===== src/rtl/sync_debounce_edge.sv =====
// sync_debounce_edge: per-channel synchroniser, stability filter and registered edge detector
//   iw_clk      single clock for all logic
//   iw_rst      asynchronous active-high reset
//   iwv_input   raw asynchronous inputs, one bit per channel
//   owv_output  synchronised, debounced level per channel
//   owv_rise    one-cycle pulse when owv_output goes 0->1
//   owv_fall    one-cycle pulse when owv_output goes 1->0
//   ow_any_edge OR of all rise/fall pulses
module sync_debounce_edge #(
  parameter int p_WIDTH = 1,
  parameter int p_DEPTH = 2,
  parameter int p_FILTER_CYCLES = 1,
  parameter logic [p_WIDTH-1:0] p_INIT_VALUE = '0
) (
  input  logic               iw_clk,
  input  logic               iw_rst,
  input  logic [p_WIDTH-1:0] iwv_input,
  output logic [p_WIDTH-1:0] owv_output,
  output logic [p_WIDTH-1:0] owv_rise,
  output logic [p_WIDTH-1:0] owv_fall,
  output logic               ow_any_edge
);
  localparam int cnt_w = p_FILTER_CYCLES > 1 ? $clog2(p_FILTER_CYCLES) : 1;
  localparam logic [cnt_w-1:0] cnt_last = cnt_w'(p_FILTER_CYCLES - 1);
  if (p_DEPTH < 2) begin : g_depth_chk
    $error("p_DEPTH must be at least 2");
  end
  if (p_FILTER_CYCLES < 1) begin : g_filter_chk
    $error("p_FILTER_CYCLES must be at least 1");
  end
  logic [p_DEPTH-1:0][p_WIDTH-1:0] sync_q;
  logic [p_WIDTH-1:0][cnt_w-1:0]   cnt_q, cnt_d;
  logic [p_WIDTH-1:0]              f_q, f_d, rise_q, fall_q, flip, s;
  assign s = sync_q[p_DEPTH-1];
  // A channel flips only once its disagreement run has lasted the full filter length;
  // with a single-cycle filter cnt_last is 0, so any disagreement flips at once.
  always_comb begin
    flip  = '0;
    cnt_d = '0;
    for (int k = 0; k < p_WIDTH; k++) begin
      flip[k]  = (s[k] != f_q[k]) && (cnt_q[k] == cnt_last);
      cnt_d[k] = (s[k] == f_q[k] || flip[k]) ? '0 : cnt_q[k] + 1'b1;
    end
  end
  assign f_d = f_q ^ flip;
  always_ff @(posedge iw_clk or posedge iw_rst) begin
    if (iw_rst) begin
      sync_q <= {p_DEPTH{p_INIT_VALUE}};
      f_q    <= p_INIT_VALUE;
      cnt_q  <= '0;
      rise_q <= '0;
      fall_q <= '0;
    end else begin
      sync_q <= {sync_q[p_DEPTH-2:0], iwv_input};
      f_q    <= f_d;
      cnt_q  <= cnt_d;
      rise_q <= flip & s;
      fall_q <= flip & ~s;
    end
  end
  assign owv_output  = f_q;
  assign owv_rise    = rise_q;
  assign owv_fall    = fall_q;
  assign ow_any_edge = |(rise_q | fall_q);
endmodule


===== config.mk =====
export PLATFORM = ihp-sg13g2
export DESIGN_NAME = sync_debounce_edge
export DESIGN_NICKNAME = d
export VERILOG_FILES = /design/src/rtl/sync_debounce_edge.sv
export SDC_FILE = /design/constraint.sdc
export NUM_CORES = 1
export LEC_CHECK = 0
export BUFFER_PORTS_ARGS = -buffer_cell sg13g2_buf_2
export CAP_MARGIN = 30
export CORE_AREA = 20 20 83 86
export CTS_CLUSTER_DIAMETER = 120
export DETAILED_ROUTE_END_ITERATION = 16
export DIE_AREA = 0 0 103 106
export PLACE_DENSITY_LB_ADDON = 0.08
export SKIP_LAST_GASP = 1
export SLEW_MARGIN = 20
export SYNTH_ARGS = -nofsm -noshare
export SYNTH_HDL_FRONTEND = slang
export SYNTH_SLANG_ARGS = --single-unit

===== constraint.sdc =====
create_clock -name iw_clk -period 0.8 [get_ports iw_clk]
set_clock_uncertainty 0.1 [all_clocks]
set_input_delay 0.12 -clock iw_clk [delete_from_list [all_inputs] [get_ports iw_clk]]
set_output_delay 0.12 -clock iw_clk [all_outputs]
set_load 0.01 [all_outputs]

==> impl_results.md, run 1 <==
- Critical Path Source: owv_rise$_DFF_PP0_
- Root Buffer: buf_2
- Vias in the first global route: 109
- Fill count: 288
- Number of synthesized register bits: 5
- Initial Util: 0.0736
- # Taps: 0
- GRT Util Overall: 0.00819
- Syn_nets: 12
- DR WL/cell: 23.9 um
- Total congestion overflow: 0
- Post-synth top cells: dfrbpq_1, nor2b_1, inv_1, or2_1
- Initial antenna violation count: 0
- Bufs on Longest Clock Path: 2
- Final setup violation count: 0
- FF-to-FF Start: owv_output$_DFF_PP0_
- Synth top area cells: dfrbpq_1, nor2b_1, or2_1
- Syn. warnings: 1
- Die Y: 106 um
- Non-filler instance count after layout: 20
- Tmin final: 0.721 ns
- Slew @ Worst Pin: 0.133 ns
- Final antenna-violating net count: 0
- CP Class: reg -> out
- Status: finished, final reports clean
- R2R setup slack: 0.29 ns
- Fraction of layout cells with a size suffix above 1: 0.450
- Fmax: 1390 MHz
- Multi-input gate area: 27.2 um^2
- Vias: 93
- Cell area after synthesis: 278 um^2
- Register area share after synthesis: 0.882
- Setup TNS: 0 ns
- Max-fanout violation count: 0
- Critical path peak fanout: 2
- Arrival time worst endpoint: 0.50 ns
- Skew-Pair Late Insertion Delay: 0.14 ns
- Clk sinks: 5
- Num ports: 7
- Max_cap viols: 0
- ANT cells: 0
- Most common cell in the synthesized netlist: dfrbpq_1
- Area Overhead vs Synth: 37.3%
- Final hold vios: 0
- Min Hold Slack: 0.0993 ns
- First-pass GRT wire length: 712 um
- Synth Instances: 9
- Unrepaired setup endpoints after global routing: no
- Largest area contributor in the netlist: dfrbpq_1
- Residual DRC: 0
- Library cells used by synthesis: 4
- CTS Buf Count: 3
- Placed insts: 15
- Largest net degree at the start of global routing: 6
- Row cnt: 16
- Avg Cell Area, Syn: 30.8 um^2
- Starting DRT DRC Count: 6
- R2R Path End: owv_fall$_DFF_PP0_
- Initial DRT Pass Iterations: 2
- Worst-case headroom to the max-slew limit: 0.947
- CP required: 0.58 ns
- Fin. max-slew vios: 0
- IO Port Bufs: 6
- DR vias/cell: 4.65
- Worst Setup EP: ow_any_edge
- Final Wtd Congestion: 0.496
- Final wirelength: 477 um
- Maximum vdd drop: 4.16 mV
- Pwr Density: 1340 nW/um^2
- Total leakage power: 213 nW
- Die Wd: 103 um
- Hold WC Path Type: reg -> reg
- Worst Reg-to-Reg Cells: 1
- Clk pin slew, worst setup/hold paths: 0.04 ns
- Die area: 10900 um^2
- Final nets: 24
- CTS H-tree lvls: 1
- Synth Flop Type: dfrbpq_1
- Core area: 3770 um^2
- Synth top area share: 0.882
- CP endpoint kind: primary output
- Worst Setup Start Kind: flip-flop
- CTS tree: built
- Reg area: 245 um^2
- Post-CTS setup buffer count: 0
- Final cycle utilization of the critical path: 0.901
state kept, by name (all words and copies together), names as in the netlist:
register,count
owv_output,1
owv_fall,1
s,1
owv_rise,1
sync_q,1
routing by layer:
metal   routed length [um]  up-vias  part of all wire  global-route usage
Metal1                   -       53                 -                   -
Metal2                 128       40              0.27             0.00828
Metal3                 348        0              0.73              0.0221
Metal4                   0        0                 0                   0
Metal5                   0        -                 0                   0
layout make-up:
cell class	instances	area share
sequential	5	0.643
timing repair buffer	7	0.186
multi-input combinational	3	0.0714
clock buffer	3	0.0714
clock inverter	1	0.0143
inverter	1	0.0143
cells in the final DEF, fill, tap and decap left out, drive strengths merged:
master and n:
or2 1, inv 2, nor2b 2, buf 9
dlygate4sd3 1, dfrbpq 5
worst min-delay path by stage:
stage | startpoint | end | slack, ns | cells past startpoint
after global placement | sync_q[0]$_DFF_PP0_ | s$_DFF_PP0_ | 0.09 | 0
final | sync_q[0]$_DFF_PP0_ | s$_DFF_PP0_ | 0.1 | 0
after floorplan | iwv_input | sync_q[0]$_DFF_PP0_ | 0.05 | 0
after CTS | sync_q[0]$_DFF_PP0_ | s$_DFF_PP0_ | 0.1 | 0
after global routing | sync_q[0]$_DFF_PP0_ | s$_DFF_PP0_ | 0.11 | 0
after detailed placement | sync_q[0]$_DFF_PP0_ | s$_DFF_PP0_ | 0.09 | 0
worst max-delay path, cell delays in order (launching register included):
cell and delay [ns]:
dfrbpq_1 0.18, or2_1 0.10, buf_2 0.08
logic make-up after synthesis:
kind of cell / share of synthesized area
buf+inv: 0.0196
flops: 0.882
simple gates: 0.0980
power breakdown:
part           total, mW  switching [mW]  internal (mW)
combinational     0.0238         0.00974         0.0141
clock              0.140          0.0622         0.0772
sequential         0.348         0.00353          0.345
stage by stage:
stage	area [um^2]	setup WS, ns	total power [mW]	util
finish	381	0.0791	0.512	0.101
global route	381	0.0326	0.530	0.101
CTS	381	0.0638	0.517	0.101
detailed placement	332	0.231	0.373	0.0880
global placement	332	0.237	0.373	0.0880
floorplan	278	0.277	0.360	-
what timing repair did:
item / 4_1_cts / 5_1_grt
gates resized for setup: 0 / 0
hold buffers: 1 / 0
endpoints found under the hold margin: 1 / 0
Power figures use the tool's default switching activity.
==> run 2, diff against run 1 <==
--- a/config.mk
+++ b/config.mk
@@ -8,3 +8,3 @@
 export BUFFER_PORTS_ARGS = -buffer_cell sg13g2_buf_2
-export CAP_MARGIN = 30
+export CAP_MARGIN = 15
 export CORE_AREA = 20 20 83 86
==> constraint.sdc (replaced) <==
create_clock -name iw_clk -period 0.8 [get_ports iw_clk]
set_clock_uncertainty 0.1 [all_clocks]
set_input_delay 0.04 -clock iw_clk [delete_from_list [all_inputs] [get_ports iw_clk]]
set_output_delay 0.04 -clock iw_clk [all_outputs]
set_load 0.01 [all_outputs]
==> impl_results.md, run 2 (same netlist as run 1, synthesis figures left out) <==
- Skew-Pair Late Insertion Delay: 0.14 ns (about the same)
- Final cycle utilization of the critical path: 0.805 (-0.0963)
- Arrival time worst endpoint: 0.50 ns (about the same)
- Final nets: 24 (unchanged)
- Root Buffer: buf_2
- Fmax: 1550 MHz (+12%)
- Fraction of layout cells with a size suffix above 1: 0.450 (unchanged)
- Die area: 10900 um^2 (unchanged)
- Final wirelength: 514 um (+7.8%)
- FF-to-FF Start: owv_output$_DFF_PP0_
- Core area: 3770 um^2 (unchanged)
- Vias: 99 (+6.5%)
- Initial antenna violation count: 0 (unchanged)
- CP required: 0.66 ns (+0.08 ns)
- Min Hold Slack: 0.0956 ns (-0.00366 ns)
- CP Class: reg -> out
- Pwr Density: 1340 nW/um^2 (about the same)
- Fin. max-slew vios: 0 (unchanged)
- First-pass GRT wire length: 813 um (+14%)
- Post-route cell area: 381 um^2 (unchanged)
- Largest net degree at the start of global routing: 6 (unchanged)
- CTS tree: built
- CP endpoint kind: primary output
- Maximum vdd drop: 3.63 mV (-13%)
- Max_cap viols: 0 (unchanged)
- Fill count: 292 (+1.4%)
- Area after DPL: 332 um^2 (unchanged)
- Tmin final: 0.644 ns (-0.0771 ns)
- CTS Buf Count: 3 (unchanged)
- Critical path peak fanout: 2 (unchanged)
- Unrepaired setup endpoints after global routing: no
- Post-CTS setup buffer count: 0 (unchanged)
- Clk pin slew, worst setup/hold paths: 0.04 ns (about the same)
- Clk sinks: 5 (unchanged)
- IO Port Bufs: 6 (unchanged)
- Worst-case headroom to the max-slew limit: 0.947 (about the same)
- Starting DRT DRC Count: 0 (-6)
- R2R setup slack: 0.29 ns (about the same)
- Num ports: 7 (unchanged)
- CTS H-tree lvls: 1 (unchanged)
- # Taps: 0 (unchanged)
- Slew @ Worst Pin: 0.133 ns (+0.000207 ns)
- Residual DRC: 0 (unchanged)
- R2R Path End: owv_fall$_DFF_PP0_
- Most common cell after layout, fill and taps aside: buf_2
- DR WL/cell: 25.7 um (+7.8%)
- Final setup violation count: 0 (unchanged)
- Final antenna-violating net count: 0 (unchanged)
- Initial DRT Pass Iterations: 1 (-1)
- ANT cells: 0 (unchanged)
- Status: finished, final reports clean
- Total congestion overflow: 0 (unchanged)
- Commonest non-fill, non-tap cells in the layout: buf_2, dfrbpq_1, nor2b_1, inv_1
- Final hold vios: 0 (unchanged)
- Max-fanout violation count: 0 (unchanged)
- Area Overhead vs Synth: 37.3% (unchanged)
- Setup TNS: 0 ns (unchanged)
- Vias in the first global route: 125 (+15%)
- Worst Reg-to-Reg Cells: 1 (unchanged)
- Final Wtd Congestion: 0.496 (about the same)
- DR vias/cell: 4.95 (+6.5%)
- Die Wd: 103 um (unchanged)
- Worst Setup Start Kind: flip-flop
- Initial Util: 0.0736 (unchanged)
- Total leakage power: 212 nW (-0.56%)
- GRT Util Overall: 0.00915 (+0.000963)
- Bufs on Longest Clock Path: 2 (unchanged)
- Hold WC Path Type: in -> async
- Die Y: 106 um (unchanged)
- Row cnt: 16 (unchanged)
run 2: cell counts in the layout (fill, tap and decap cells not counted):
No cell type changed its count.
run 2: worst max-delay path, cell delays in order (launching register included):
cell and delay [ns]:
dfrbpq_1 0.18, or2_1 0.10, buf_2 0.08
run 2: repair_timing:
action,CTS,global route
hold buffers,1,0
endpoints found under the hold margin,1,0
resized for setup,0,0
run 2: final cells by class:
class	instances	area, um^2	area share
Clock buffer	3	27.2	0.0714
Clock inverter	1	5.44	0.0143
Inverter	1	5.44	0.0143
Multi-Input combinational cell	3	27.2	0.0714
Sequential cell	5	245	0.643
Timing Repair Buffer	7	70.8	0.186
run 2: how the worst max path moves through the flow:
| stage | from | to | slack [ns] |
|---|---|---|---|
| 6_report | owv_rise$_DFF_PP0_ | ow_any_edge | 0.16 |
| 5_1_grt | owv_rise$_DFF_PP0_ | ow_any_edge | 0.12 |
| 4_1_cts | owv_rise$_DFF_PP0_ | ow_any_edge | 0.15 |
| 3_5_place_dp | owv_output$_DFF_PP0_ | owv_fall$_DFF_PP0_ | 0.30 |
| 3_3_place_gp | s$_DFF_PP0_ | owv_rise$_DFF_PP0_ | 0.32 |
| 2_1_floorplan | owv_output$_DFF_PP0_ | owv_fall$_DFF_PP0_ | 0.29 |
run 2: per-stage QoR:
step | instances | total power, mW | setup slack (ns) | util
2_1_floorplan | 9 | 0.360 | 0.294 | -
3_3_place_gp | 15 | 0.373 | 0.317 | 0.0880
3_5_place_dp | 15 | 0.373 | 0.299 | 0.0880
4_1_cts | 20 | 0.518 | 0.147 | 0.101
5_1_grt | 20 | 0.537 | 0.119 | 0.101
6_report | 20 | 0.511 | 0.156 | 0.101
run 2: power breakdown:
part | internal, mW | switching [mW]
Sequential | 0.345 | 0.00355
Clock | 0.0772 | 0.0616
Combinational | 0.0141 | 0.0101
Total | 0.436 | 0.0753
run 2: per-layer routing:
| metal | track usage | routed length (um) | up-vias |
|---|---|---|---|
| Metal2 | 0.00966 | 142 | 47 |
| Metal5 | 0 | 0 | - |
| Metal1 | - | - | 52 |
| Metal3 | 0.0244 | 371 | 0 |
| Metal4 | 0 | 0 | 0 |
